File: config.mk
export PLATFORM = asap7
export DESIGN_NAME = demux_1to4_buffered_flat
export DESIGN_NICKNAME = d
export VERILOG_FILES = /design/src/rtl/demux_1to4_buffered_if.sv /design/src/rtl/demux_1to4_buffered.sv /design/src/flat_wrapper.sv
export SDC_FILE = /design/constraint.sdc
export NUM_CORES = 1
export LEC_CHECK = 0
export BUFFER_PORTS_ARGS = -buffer_cell BUFx2_ASAP7_75t_R
export CORE_MARGIN = 1.5
export CORE_UTILIZATION = 54
export CORNER = WC
export DETAILED_ROUTE_END_ITERATION = 12
export PLACE_DENSITY_LB_ADDON = 0.25
export REMOVE_ABC_BUFFERS = 1
export SKIP_LAST_GASP = 1
export SLEW_MARGIN = 20
export SYNTH_ARGS = -nofsm -noshare
export SYNTH_HDL_FRONTEND = slang
export SYNTH_SLANG_ARGS = --single-unit
File: constraint.sdc
# times in ps, capacitances in fF
create_clock -name clk -period 420 [get_ports clk]
set_input_delay 63 -clock clk [delete_from_list [all_inputs] [get_ports clk]]
set_output_delay 63 -clock clk [all_outputs]
set_load 2 [all_outputs]
File: src/rtl/demux_1to4_buffered_if.sv
// Stream bundle for the buffered 1-to-4 demux: one valid/ready input beat and four registered output channels.
interface demux_1to4_buffered_if #(
  parameter int DATAWIDTH = 32
);
  logic [DATAWIDTH-1:0] in_data;
  logic [1:0]           in_select;
  logic                 in_valid;
  logic                 in_ready;
  logic [DATAWIDTH-1:0] outA_data;
  logic [DATAWIDTH-1:0] outB_data;
  logic [DATAWIDTH-1:0] outC_data;
  logic [DATAWIDTH-1:0] outD_data;
  logic [3:0]           out_valid;
  logic [3:0]           out_ready;
  logic [15:0]          stall_count;

  modport slave (
    input  in_data, in_select, in_valid, out_ready,
    output in_ready, outA_data, outB_data, outC_data, outD_data, out_valid, stall_count
  );

  modport master (
    output in_data, in_select, in_valid, out_ready,
    input  in_ready, outA_data, outB_data, outC_data, outD_data, out_valid, stall_count
  );
endinterface

File: src/rtl/demux_1to4_buffered.sv
// Registered 1-to-4 demux with a 1-entry slot per channel so one stalled consumer never blocks the others.
// Optional input-stall counter enabled by defining DEMUX_STALL_CNT_EN.
module demux_1to4_buffered #(
  parameter int DATAWIDTH = 32
) (
  input  logic                   clk,
  input  logic                   rst_n,
  demux_1to4_buffered_if.slave   bus
);

  logic [3:0]           r_valid;
  logic [DATAWIDTH-1:0] r_data [4];
  logic [3:0]           w_sel_oh;
  logic                 w_in_ready;
  logic [3:0]           w_load;
  logic [3:0]           w_drain;

  // Ready depends only on the selected slot, so out_ready may reach in_ready combinationally.
  assign w_sel_oh   = 4'b0001 << bus.in_select;
  assign w_in_ready = ~r_valid[bus.in_select] | bus.out_ready[bus.in_select];
  assign w_load     = {4{bus.in_valid & w_in_ready}} & w_sel_oh;
  assign w_drain    = r_valid & bus.out_ready;

  for (genvar g = 0; g < 4; g++) begin : g_slot
    always_ff @(posedge clk or negedge rst_n) begin
      if (!rst_n) begin
        r_valid[g] <= 1'b0;
        r_data[g]  <= '0;
      end else if (w_load[g]) begin
        r_valid[g] <= 1'b1;
        r_data[g]  <= bus.in_data;
      end else if (w_drain[g]) begin
        r_valid[g] <= 1'b0;
      end
    end
  end

  assign bus.in_ready  = w_in_ready;
  assign bus.out_valid = r_valid;
  assign bus.outA_data = r_data[0];
  assign bus.outB_data = r_data[1];
  assign bus.outC_data = r_data[2];
  assign bus.outD_data = r_data[3];

`ifdef DEMUX_STALL_CNT_EN
  logic [15:0] r_stall_cnt;

  // Saturating count of cycles where a beat is offered but refused.
  always_ff @(posedge clk or negedge rst_n) begin
    if (!rst_n) begin
      r_stall_cnt <= 16'h0000;
    end else if (bus.in_valid && !w_in_ready && (r_stall_cnt != 16'hFFFF)) begin
      r_stall_cnt <= r_stall_cnt + 16'd1;
    end
  end

  assign bus.stall_count = r_stall_cnt;
`else
  assign bus.stall_count = 16'h0000;
`endif

endmodule
File: src/flat_wrapper.sv
// flat-port wrapper written by rule: the top's interface ports become plain ports
module demux_1to4_buffered_flat 
#(
  parameter int DATAWIDTH = 32
)
  (clk, rst_n, bus_in_data, bus_in_select, bus_in_valid, bus_out_ready, bus_in_ready, bus_outA_data, bus_outB_data, bus_outC_data, bus_outD_data, bus_out_valid, bus_stall_count);
  demux_1to4_buffered_if #(.DATAWIDTH(DATAWIDTH)) bus_i ();
  input  logic clk;
  input  logic rst_n;
  input wire logic [$bits(bus_i.in_data)-1:0] bus_in_data;
  input wire logic [$bits(bus_i.in_select)-1:0] bus_in_select;
  input wire logic [$bits(bus_i.in_valid)-1:0] bus_in_valid;
  input wire logic [$bits(bus_i.out_ready)-1:0] bus_out_ready;
  output wire logic [$bits(bus_i.in_ready)-1:0] bus_in_ready;
  output wire logic [$bits(bus_i.outA_data)-1:0] bus_outA_data;
  output wire logic [$bits(bus_i.outB_data)-1:0] bus_outB_data;
  output wire logic [$bits(bus_i.outC_data)-1:0] bus_outC_data;
  output wire logic [$bits(bus_i.outD_data)-1:0] bus_outD_data;
  output wire logic [$bits(bus_i.out_valid)-1:0] bus_out_valid;
  output wire logic [$bits(bus_i.stall_count)-1:0] bus_stall_count;
  assign bus_i.in_data = bus_in_data;
  assign bus_i.in_select = bus_in_select;
  assign bus_i.in_valid = bus_in_valid;
  assign bus_i.out_ready = bus_out_ready;
  assign bus_in_ready = bus_i.in_ready;
  assign bus_outA_data = bus_i.outA_data;
  assign bus_outB_data = bus_i.outB_data;
  assign bus_outC_data = bus_i.outC_data;
  assign bus_outD_data = bus_i.outD_data;
  assign bus_out_valid = bus_i.out_valid;
  assign bus_stall_count = bus_i.stall_count;
  demux_1to4_buffered #(.DATAWIDTH(DATAWIDTH)) u_core (.clk(clk), .rst_n(rst_n), .bus(bus_i));
endmodule
# --- Word level (Yosys, flattened, before mapping) ---
# Index checks and enable logic that the tools add are counted.
op_classes:
  n_bitwise: 5
  mux: 12
  order_cmp: 1
  n_reduce_logical: 4
  shift: 1
ops:
  columns: ["cell", "count"]
  rows:
  - ["1-bit 2-to-1 mux", 10]
  - ["4-bit bitwise AND", 2]
  - ["2-bit nonzero test", 4]
  - ["1-bit binary-select mux with 2-bit select", 2]
  - ["1-bit by 2-bit << shifter with 4-bit output (first input constant)", 1]
  - ["2-bit by 3-bit less-than comparator with 1-bit output (second input constant)", 1]
  - ["1-bit bitwise AND", 1]
  - ["1-bit NOT", 1]
  - ["1-bit bitwise OR", 1]
totals:
  ff_bits: 132
  output_inout_bits: 149
  elab_cells: 31

# --- Depth between registers and ports, before layout ---
# Gate-level depths: netlist of run 1.
logic_depth:
  depth_word: 7
  ltp_mapped: 5
  mapped_depth_nobuf: 3

# --- Worst setup path after synthesis of run 1 ---
# No wires, ideal clock.
synth_timing:
  kind: "reg-to-output"
  from: "reg u_core.r_valid[1] (netlist: u_core.bus.out_valid[1])"
  to: "out bus_in_ready"
  path_stages_with_launch: 4
  t_required_ps: 357.0
  arrival_time_ps: 243.3
  slack_ps: 113.7
  cell_sequence: "DFFASRHQNx1 -> OR3x1 -> OA211x2 -> AO21x1"
synth_via:
  elab_chain_cells: 4
synth_lines:
  columns: ["item", "line_no", "text"]
  rows:
  - ["from (decl)", "demux_1to4_buffered.sv:11", "logic [3:0] r_valid;"]
  - ["from (signal, indexed assignment)", "demux_1to4_buffered.sv:27", "r_valid[g] <= 1'b0;"]
  - ["from (signal, indexed assignment)", "demux_1to4_buffered.sv:30", "r_valid[g] <= 1'b1;"]
  - ["from (signal, indexed assignment)", "demux_1to4_buffered.sv:33", "r_valid[g] <= 1'b0;"]
  - ["1-bit binary-select mux with 2-bit select", "demux_1to4_buffered.sv:20", "assign w_in_ready = ~r_valid[bus.in_select] | bus.out_ready[bus.in_select];"]
  - ["1-bit 2-to-1 mux (not written as such)", "demux_1to4_buffered.sv:20", null]
  - ["1-bit NOT", "demux_1to4_buffered.sv:20", null]
  - ["1-bit bitwise OR", "demux_1to4_buffered.sv:20", null]
  - ["to (decl)", "flat_wrapper.sv:14", "output wire logic [$bits(bus_i.in_ready)-1:0] bus_in_ready;"]
# No other way between the ends. The select of a mux whose other input is x is not followed.

# --- Worst setup path after layout of run 1 ---
# Ends and elaborated chain as after synthesis.

==> results of run 1 <==
-- repair_timing --
item                       CTS  global route
hold endpoints to repair   106            38
hold buffers                42            20
gates cloned                 0             0
setup endpoints to repair    1             1
setup buffers                3             1
pin swaps                    1             1
-- layer usage --
metal / share of wire / up-vias / routed length [um]
M7: 0 / - / 0
M6: 0 / 0 / 0
M5: 0.049 / 0 / 118
M4: 0.16 / 133 / 374
M3: 0.49 / 756 / 1170
M2: 0.31 / 3897 / 735
M1: - / 2588 / -
-- registers in the layout (all words and copies together) (netlist names) --
name / flops
u_core.bus.outA_data: 32
u_core.bus.outB_data: 32
u_core.bus.outC_data: 32
u_core.bus.outD_data: 32
u_core.bus.out_valid: 4
-- layout by cell type, fill, tap and decap left out, types with 3 or more instances in the layout --
cell | netlist | routed
TIEHIx1 | 1 | 132
OR4x1 | 32 | 32
BUFx6f | 5 | 6
TIELOx1 | 1 | 16
AO21x1 | 66 | 66
OA21x2 | 65 | 65
AOI21x1 | 64 | 64
DFFASRHQNx1 | 132 | 132
BUFx2 | 43 | 256
INVx1 | 135 | 135
OR5x1 | 32 | 32
BUFx3 | 16 | 6
BUFx8 | 0 | 4
OR2x2 | 4 | 4
OA211x2 | 3 | 3
BUFx10 | 0 | 21
-- final timing paths --
check / endpoint / slack (ps) / start / cells after the start
max: bus_in_ready / -33 / u_core.bus.out_valid[1] / 4
min: u_core.bus.outC_data[17] / 4 / bus_in_data[17] / 3
max reg2reg: u_core.bus.outD_data[23] / 41 / u_core.bus.out_valid[3] / 6
min reg2reg: u_core.bus.outA_data[0] / 106 / u_core.bus.outA_data[0] / 2
max in group asynchronous: u_core.bus.outB_data[8] / 330 / rst_n / 4
min in group asynchronous: u_core.bus.outA_data[13] / 24 / rst_n / 4
-- Yosys cell counts --
library cell	number
AND2x4	2
AND4x1	1
AND4x2	1
AO21x1	66
AOI21x1	64
BUFx2	43
BUFx3	16
BUFx4f	2
BUFx6f	5
DFFASRHQNx1	132
INVx1	135
INVx3	1
NAND2x1	1
NOR2x1	2
OA211x2	3
OA21x2	65
OAI21x1	1
OR2x2	4
OR3x1	2
OR4x1	32
OR5x1	32
TIEHIx1	1
TIELOx1	1
-- stage by stage --
step	hold slack, ps	TNS [ps]	setup slack [ps]	std cells	utilization
floorplan	34.8	0	29.5	692	-
global placement	91.9	0	73.1	984	0.664
detailed placement	91.3	0	64.5	984	0.664
CTS	0.0720	-35.8	-35.8	1060	0.718
global route	0.0467	-45.0	-45.0	1081	0.727
finish	3.52	-32.9	-32.9	1081	0.727
-- cell type report --
cell class	count	area, sq um	area share
Tap cell	94	2.74	0.0230
Clock buffer	31	5.45	0.0458
Timing Repair Buffer	264	19.8	0.166
Inverter	136	5.98	0.0502
Tie cell	148	6.47	0.0543
Multi-Input combinational cell	276	28.6	0.240
Sequential cell	132	50.0	0.420
-- report_power, final --
group          switching, mW  internal [mW]
Clock                  0.108          0.204
Sequential            0.0313          0.329
Combinational          0.144          0.125
-- logic make-up after synthesis --
logic type	count (synthesis)	share of synthesized area
AO/OA/AOI/OAI	199	0.225
flip-flops	132	0.555
AND/OR/NAND/NOR	77	0.0919
buffers and inverters	202	0.127
other	2	0.000969
-- worst reg2reg max path, stage delays in order (launching register included) --
cell         delay, ps
DFFASRHQNx1         93
BUFx2               40
OA211x2             55
BUFx2               70
AOI21x1             33
AO21x1              29
BUFx2               27
==> reports/metrics.yaml, run 1 <==
routing:
  vias_per_cell: 6.82
  drc: 0
  dr.pass1.iters: 4
  via_count: 7374
  wirelength_um: 2400
  routedWlPerCell_um: 2.22
  drtIter0Drc: 155
  antenna_left: 0
synth:
  synth_area_leaders: "DFFASRHQNx1 (55%), AOI21x1 (8.3%), OA21x2 (7.4%), INVx1 (6.5%), AO21x1 (6.4%)"
  synth_top_area_share: 0.555
  netlist_instances: 612
  synth.yosys.seq_area_share: 0.555
  avgSynthCellArea_sq_um: 0.147
  yosys_warnings: 1
  synth_seq_cells: 132
  yosys.area.top_type: "DFFASRHQNx1"
  synth_area_sq_um: 90.2
  yosys.cell_types.count: 23
sta:
  fin_ws_ps: -32.9
  final-setup-viol-count: 1
  min_period_ps: 453
  hold_violations: 0
  finClkSkew_ps: 6.67
  tightestPinTransition_ps: 188
  period_share: 1.08
  max_freq_mhz: 2210
  slew_violations: 0
  rsz0062_at_grt: "true"
  relSlewSlack: 0.411
clock_tree:
  cts_tree: "done"
  clkTransAtPathRegs_ps: 21
  clock_tree.root_cell: "BUFx4"
  insertion_delay_ps: 123
  cts.htree.levels: 4
  cts_buffer_depth: 2
  clock-sinks: 132
  cts_buffers: 17
worst_setup_path:
  cp_cell_sequence: "OR3x1 > OA211x2 > AO21x1 > BUFx3"
  worstPathArrival_ps: 390
  crit_path_max_incr_delay_ps: 92
  cp.required_ps: 357
  critPathLaunchType: "flip-flop"
  cpLargestDelayFamily: "flip-flops"
  crit_buf_inv: 1
  end_kind: "output pin"
  critical_path_class: "reg -> out"
  cp_max_fo: 2
  critical-path-slowest-cell: "DFFASRHQNx1"
outcome:
  status: "finished with violations"
  violations: "negative setup slack"
power_and_ir_drop:
  powerDensity_nw_per_um2: 7910
  power_uw: 942
  max-vdd-ir-drop_mv: 2.79
  leakagePower_nw: 1080
placement:
  io_buffers: 173
  post-dp-hpwl_um: 1700
  place.gp.congestion: 0.575
  place_area_sq_um: 109
die:
  num_rows: 47
  ios: 190
  die_area_sq_um: 254
  die_y_um: 15.9
  core_area_sq_um: 164
  die_w_um: 15.9
  initial_core_util: 0.551
global_routing:
  grtUsageTotal: 0.116
  grt_pass1_vias: 6656
  grt_use_m4: 0.0457
  busiest_layer: "M2"
  use_m3: 0.231
  grt_pass1_wl_um: 3630
  grt_max_degree: 64
  m2_usage: 0.252
  grt_overflow: 0
worst_hold_path:
  min_path_type: "in -> reg"
finish:
  fillers: 799
  num_antenna_cells: 0
  fin_area_sq_um: 119
  drive_above_1_share: 0.376
  syn_to_final_growth_pct: 32.0
  final_nets: 1016
flow_run:
  max-cap-violations: 0
Note: power is estimated with default switching activity, not from simulation.
==> run 2: changes to the inputs <==
--- a/config.mk
+++ b/config.mk
@@ -5,7 +5,8 @@
 export SDC_FILE = /design/constraint.sdc
 export NUM_CORES = 1
 export LEC_CHECK = 0
-export BUFFER_PORTS_ARGS = -buffer_cell BUFx2_ASAP7_75t_R
+export ABC_AREA = 0
+export BUFFER_PORTS_ARGS = -buffer_cell BUFx4_ASAP7_75t_R
 export CORE_MARGIN = 1.5
 export CORE_UTILIZATION = 54
 export CORNER = WC
==> constraint.sdc (replaced) <==
# times in ps, capacitances in fF
create_clock -name clk -period 460 [get_ports clk]
set_input_delay 69 -clock clk [delete_from_list [all_inputs] [get_ports clk]]
set_output_delay 69 -clock clk [all_outputs]
set_load 2 [all_outputs]
==> run 2 against run 1 <==
The flow still finishes with violations (negative setup slack). Non-clock buffer count is 32 lower. First-iteration DRC count up 21%. Register-to-register slack gained 35 ps. Global-route usage rose by 0.071 points. Sequential cell count stayed put. Critical endpoint unchanged.
==> reports/metrics.yaml, run 2 (synthesized netlist as in run 1, its figures left out) <==
outcome:
  status: "finished with violations"
  violations: "negative setup slack"
placement:
  io_buffers: 173  # unchanged
  post-dp-hpwl_um: 1710  # +0.70%
  place_area_sq_um: 113  # +4.2%
  pre_cts_slack_ps: 75.0  # +10.5 ps
  place.gp.congestion: 0.577  # +0.38%
worst_setup_path:
  crit_path_max_incr_delay_ps: 94  # +2 ps
  cp_max_fo: 2  # unchanged
  end_kind: "output pin"
  critical_path_class: "reg -> out"
  reg2reg_slack_ps: 76  # +35 ps
  cp_cell_sequence: "OR3x1 > OA211x2 > AO21x1 > BUFx6f"
  cp.required_ps: 391  # +34 ps
  r2r_cells: 6  # unchanged
  worstPathArrival_ps: 396  # +7 ps
  critical-path-slowest-cell: "DFFASRHQNx1"
  cp_num_cells: 4  # unchanged
  critPathLaunchType: "flip-flop"
  worstReg2RegEnd: "u_core.bus.outB_data[13]"
  crit_buf_inv: 1  # unchanged
  r2r_start: "u_core.bus.out_valid[1]"
  cpLargestDelayFamily: "compound AO/OA/AOI/OAI gates"
finish:
  fillers: 789  # -1.3%
  fin_area_sq_um: 122  # +2.0%
  syn_to_final_growth_pct: 34.7
  drive_above_1_share: 0.354  # -0.0216
  num_antenna_cells: 0  # unchanged
  final_core_util: 0.742  # +0.0147
  final_nets: 984  # -3.1%
  final_common_cell: "BUFx4"
  final_cell_mix: "BUFx4 (172), INVx1 (135), DFFASRHQNx1 (132), TIEHIx1 (132), AO21x1 (66)"
worst_hold_path:
  min_from: "bus_in_select[0]"
  hold_depth: 3  # unchanged
  min_to: "u_core.bus.outD_data[8]"
  min_path_type: "in -> reg"
routing:
  vias_per_cell: 6.96  # +2.1%
  drc: 0  # unchanged
  routedWlPerCell_um: 2.31  # +4.2%
  wirelength_um: 2420  # +1.0%
  dr.pass1.iters: 4  # unchanged
  via_count: 7297  # -1.0%
  drtIter0Drc: 188  # +21%
  antenna_left: 0  # unchanged
clock_tree:
  insertion_delay_ps: 121  # about the same
  cts_tree: "done"
  clock-sinks: 132  # unchanged
  clock_tree.root_cell: "BUFx4"
  cts_buffer_depth: 2  # unchanged
  cts_buffers: 17  # unchanged
  cts.htree.levels: 4  # unchanged
  clkTransAtPathRegs_ps: 21  # about the same
power_and_ir_drop:
  powerDensity_nw_per_um2: 7250  # -8.3%
  max-vdd-ir-drop_mv: 3.05  # +9.1%
  power_uw: 881  # -6.4%
  leakagePower_nw: 1170  # +8.4%
flow_run:
  max-cap-violations: 0  # unchanged
sta:
  min_period_ps: 465
  finClkSkew_ps: 7.22  # +0.551 ps
  max_freq_mhz: 2150
  tightestPinTransition_ps: 250  # +62.1 ps
  fin_ws_ps: -5.45  # +27.5 ps
  final-setup-viol-count: 1  # unchanged
  slew_violations: 0  # unchanged
  period_share: 1.01
  rsz0062_at_grt: "true"
  relSlewSlack: 0.217  # -0.194
  hold_violations: 0  # unchanged
die:
  num_rows: 47  # unchanged
  die_y_um: 15.9  # unchanged
  ios: 190  # unchanged
  core_area_sq_um: 164  # unchanged
  die_area_sq_um: 254  # unchanged
  initial_core_util: 0.551  # unchanged
  die_w_um: 15.9  # unchanged
global_routing:
  grtUsageTotal: 0.116  # +0.000707
  grt_pass1_wl_um: 3660  # +0.96%
  grt_pass1_vias: 6853  # +3.0%
  grt_overflow: 0  # unchanged
  grt_max_degree: 62  # -3.1%
## run 2: changes by cell type in the layout (fill, tap and decap cells not counted)
cell,change
BUFx10,-1
BUFx2,-203
BUFx3,-1
BUFx4,+171
BUFx5,+1
BUFx6f,-1
INVx3,+1
## run 2: what timing repair did
action | 4_1_cts | 5_1_grt
hold buffers | 35 | 1
endpoints found under the setup margin | 1 | 1
hold endpoints to repair | 125 | 1
setup buffers | 2 | 1
gates resized for setup | 2 | 0
pin swaps | 2 | 2
## run 2: routing by layer
layer | GRT usage | wire length, um
M4 | 0.0484 | 346
M7 | 0 | 0
M3 | 0.247 | 1230
M5 | 0.0345 | 106
M2 | 0.240 | 745
M6 | 0 | 0
## run 2: power by group
part | leakage (nW) | total, mW | internal, mW | switching (mW)
registers | 329 | 0.329 | 0.300 | 0.0287
logic | 733 | 0.278 | 0.146 | 0.131
clock network | 105 | 0.274 | 0.178 | 0.0965
## run 2: worst max-delay path by stage
stage	startpoint	endpoint	slack, ps
final	u_core.bus.out_valid[1]	bus_in_ready	-5
after CTS	u_core.bus.out_valid[1]	bus_in_ready	-9
after global routing	u_core.bus.out_valid[1]	bus_in_ready	-20
after floorplan	u_core.bus.out_valid[2]	u_core.bus.outC_data[0]	69
after detailed placement	bus_in_select[0]	u_core.bus.outA_data[12]	75
after global placement	bus_in_select[1]	bus_in_ready	78
## run 2: worst min-delay path, cell delays in order
cell and delay [ps]:
BUFx4 37, AOI21x1 18, AO21x1 27
## run 2: final cells by class
cell class / count / area, sq um / area share
sequential: 132 / 50.0 / 0.412
tie: 148 / 6.47 / 0.0533
multi-input combinational: 276 / 28.6 / 0.236
tap: 94 / 2.74 / 0.0226
timing repair buffer: 232 / 22.4 / 0.185
clock buffer: 29 / 5.18 / 0.0426
clock inverter: 1 / 0.0729 / 0.000600
inverter: 136 / 5.98 / 0.0492
## run 2: stage by stage
stage / instances / hold slack, ps / TNS [ps]
floorplan: 692 / 40.8 / 0
global placement: 979 / 106 / 0
detailed placement: 979 / 105 / 0
CTS: 1046 / 4.32 / -8.93
global route: 1048 / 2.07 / -19.6
finish: 1048 / 8.51 / -5.45
==> run 3: changes to the inputs <==
--- a/config.mk
+++ b/config.mk
@@ -5,10 +5,10 @@
 export SDC_FILE = /design/constraint.sdc
 export NUM_CORES = 1
 export LEC_CHECK = 0
-export ABC_AREA = 0
+export ABC_AREA = 1
 export BUFFER_PORTS_ARGS = -buffer_cell BUFx4_ASAP7_75t_R
 export CORE_MARGIN = 1.5
-export CORE_UTILIZATION = 54
+export CORE_UTILIZATION = 56
 export CORNER = WC
 export DETAILED_ROUTE_END_ITERATION = 12
 export PLACE_DENSITY_LB_ADDON = 0.25
==> run 3 against run 2 <==
The run now ends clean. Global-route usage down 0.84 points. Sequential power shrank 7.3%. Worst setup slack better by 22 ps. Non-clock buffer count up 31. Power up 5.7%. Largest power group is now combinational cells. Highest routed layer unchanged.
==> reports/metrics.yaml, run 3 <==
sta:
  worst_hold_slack_ps: 9.15  # +0.636 ps
  period_share: 0.965  # -0.0468
  hold_violations: 0  # unchanged
  min_period_ps: 444  # -21.5 ps
  finClkSkew_ps: 7.73  # +0.505 ps
  slew_violations: 0  # unchanged
  final-setup-viol-count: 0  # -1
  relSlewSlack: 0.503  # +0.286
  tightestPinTransition_ps: 159  # -91.5 ps
  max_freq_mhz: 2250  # +4.8%
synth:
  avgSynthCellArea_sq_um: 0.144  # -2.5%
  asyncSetResetFlopFracSynth: 1.00  # unchanged
  synth_seq_cells: 132  # unchanged
  synth.yosys.seq_area_share: 0.438  # -0.117
  synth_area_leaders: "DFFASRHQNx1 (44%), NAND3x1 (18%), OAI21x1 (14%), NAND2x1 (10%), INVx1 (5.4%)"
  yosys.cell_count.top_type: "INVx1"
  netlist_instances: 795  # +30%
  yosys.area.top_type: "DFFASRHQNx1"
  synth-main-ff-cell: "DFFASRHQNx1"
  yosys.cell_types.count: 17  # -26%
  yosys_warnings: 1  # unchanged
  yosys-top-cells-count: "INVx1 (141), NAND2x1 (135), OAI21x1 (133)"
  synth_area_sq_um: 114  # +27%
  synth_top_area_share: 0.438  # -0.117
global_routing:
  grt_overflow: 0  # unchanged
  grtUsageTotal: 0.108  # -0.00841
  grt_pass1_vias: 7549  # +10%
  grt_pass1_wl_um: 4160  # +14%
  grt_max_degree: 49  # -21%
power_and_ir_drop:
  power_frac_comb: 0.385  # +0.070
  power_frac_seq: 0.327  # -0.047
  switching_power_uw: 329  # +29%
  powerDensity_nw_per_um2: 6320  # -13%
  cellInternalPower_uw: 600  # -3.8%
  swShare: 0.354  # +0.0634
  max-vdd-ir-drop_mv: 2.37  # -22%
  power_uw: 931  # +5.7%
  leakagePower_nw: 1310  # +12%
  clkPwrFrac: 0.287  # -0.024
worst_setup_path:
  crit_buf_inv: 1  # unchanged
  critPathLaunchType: "flip-flop"
  cp_max_fo: 3  # +1
  end_kind: "output pin"
  r2r_start: "u_core.bus.out_valid[2]"
  critical-path-slowest-cell: "DFFASRHQNx1"
  worstReg2RegEnd: "u_core.bus.outD_data[21]"
  crit_path_max_incr_delay_ps: 107  # +13 ps
  cp_cell_sequence: "NOR2x1 > OAI21x1 > NAND2x1 > NAND2x1 > BUFx4"
  critical_path_class: "reg -> out"
  worstPathArrival_ps: 375  # -22 ps
  cp.required_ps: 391  # about the same
  reg2reg_slack_ps: 19  # -57 ps
  cp_num_cells: 5  # +1
  r2r_cells: 9  # +3
  cpLargestDelayFamily: "flip-flops"
  timing.critical_path.mode_cell: "NAND2x1"
die:
  num_rows: 52  # +11%
  ios: 190  # unchanged
  initial_core_util: 0.571  # +0.0201
  core_area_sq_um: 200  # +22%
  die_y_um: 17.3  # +8.5%
  die_w_um: 17.3  # +8.5%
  die_area_sq_um: 299  # +18%
routing:
  vias_per_cell: 6.62  # -5.0%
  wl_m4_um: 356  # +2.9%
  antenna_left: 0  # unchanged
  dr.pass1.iters: 4  # unchanged
  m2_length_um: 884  # +19%
  routedWlPerCell_um: 2.12  # -8.1%
  drc: 0  # unchanged
  via_count: 8184  # +12%
  wirelength_um: 2630  # +8.4%
  dr_wl_m3_um: 1300  # +6.0%
  drtIter0Drc: 133  # -29%
worst_hold_path:
  min_path_type: "in -> async"
clock_tree:
  cts.htree.levels: 4  # unchanged
  clock-sinks: 132  # unchanged
  clkTransAtPathRegs_ps: 23  # +3 ps
  cts_tree: "done"
  cts_buffer_depth: 2  # unchanged
  clock_tree.root_cell: "BUFx4"
  cts_buffers: 17  # unchanged
  insertion_delay_ps: 123  # +2 ps
flow_run:
  max-cap-violations: 0  # unchanged
placement:
  dp_cells: 1157  # +18%
  io_buffers: 173  # unchanged
  place.gp.congestion: 0.578  # +0.10%
  place_area_sq_um: 139  # +22%
  post-dp-hpwl_um: 1860  # +8.8%
finish:
  instances_no_fill: 1237  # +18%
  final_nets: 1161  # +18%
  final_common_cell: "BUFx4"
  fillers: 988  # +25%
  final_cell_mix: "BUFx4 (173), INVx1 (137), NAND2x1 (135)"
  final_core_util: 0.736  # -0.00616
  drive_above_1_share: 0.267  # -0.0869
  fin_area_sq_um: 147  # +21%
  num_antenna_cells: 0  # unchanged
  syn_to_final_growth_pct: 28.9
outcome:
  status: "finished clean"
==> run 3: metrics by stage <==
step | setup TNS (ps) | setup WS, ps
detailed placement | 0 | 17.6
finish | 0 | 16.1
CTS | 0 | 6.45
floorplan | -116159 | -887
global placement | 0 | 26.0
global route | -2.22 | -2.22
==> run 3: cell type report <==
cell class	instances	area (sq um)	share of cell area
flip-flops and latches	132	50.0	0.340
multi-input cells	415	49.8	0.338
repair buffers	263	26.4	0.179
tie cells	148	6.47	0.0439
inverters	143	6.42	0.0436
clock buffers	22	4.23	0.0287
well taps	104	3.03	0.0206
clock inverters	10	0.846	0.00574
==> run 3: layer usage <==
layer | up-vias | track usage | part of all wire
M7 | - | 0 | 0
M6 | 0 | 0 | 0
M5 | 0 | 0.0281 | 0.033
M4 | 119 | 0.0379 | 0.14
M3 | 663 | 0.215 | 0.49
M2 | 4480 | 0.248 | 0.34
M1 | 2922 | - | -
==> run 3: cells by family (layout without fill, tap and decap cells) <==
family | count (synthesis) | in the layout | synth area share
AOI/OAI and AO/OA | 140 | 140 | 0.144
buffers and inverters | 246 | 438 | 0.125
DFF | 132 | 132 | 0.438
other | 2 | 148 | 0.000765
and+or+nand+nor | 275 | 275 | 0.292
==> run 3: power by group through the flow <==
stage	sequential, mW	clock, mW	combinational [mW]
finish	0.305	0.268	0.359
floorplan	0.307	0	0.216
detailed placement	0.310	0	0.354
global placement	0.309	0	0.351
CTS	0.305	0.268	0.360
global route	0.307	0.278	0.378
==> run 3: what timing repair did <==
item / in CTS / in global routing
hold buffers: 42 / 0
endpoints found under the setup margin: 0 / 1
hold endpoints to repair: 175 / 0
setup buffers: 0 / 6
==> run 3: worst max-delay path by stage <==
stage	from	endpoint	slack [ps]
3_3_place_gp	bus_in_select[0]	u_core.bus.outA_data[4]	26
6_report	u_core.bus.out_valid[2]	bus_in_ready	16
3_5_place_dp	bus_in_select[0]	u_core.bus.outA_data[7]	18
2_1_floorplan	u_core.bus.out_valid[2]	u_core.bus.outA_data[0]	-887
4_1_cts	u_core.bus.out_valid[2]	bus_in_ready	6
5_1_grt	u_core.bus.out_valid[2]	bus_in_ready	-2
==> run 3: worst reg2reg max path, stage delays in order, from the launching register on <==
cell         delay [ps]
DFFASRHQNx1         100
NOR2x1               34
OAI21x1              30
NAND2x1              23
BUFx2                34
AOI21x1              29
BUFx6f               43
BUFx3                60
NAND3x1              27
NAND2x1              25
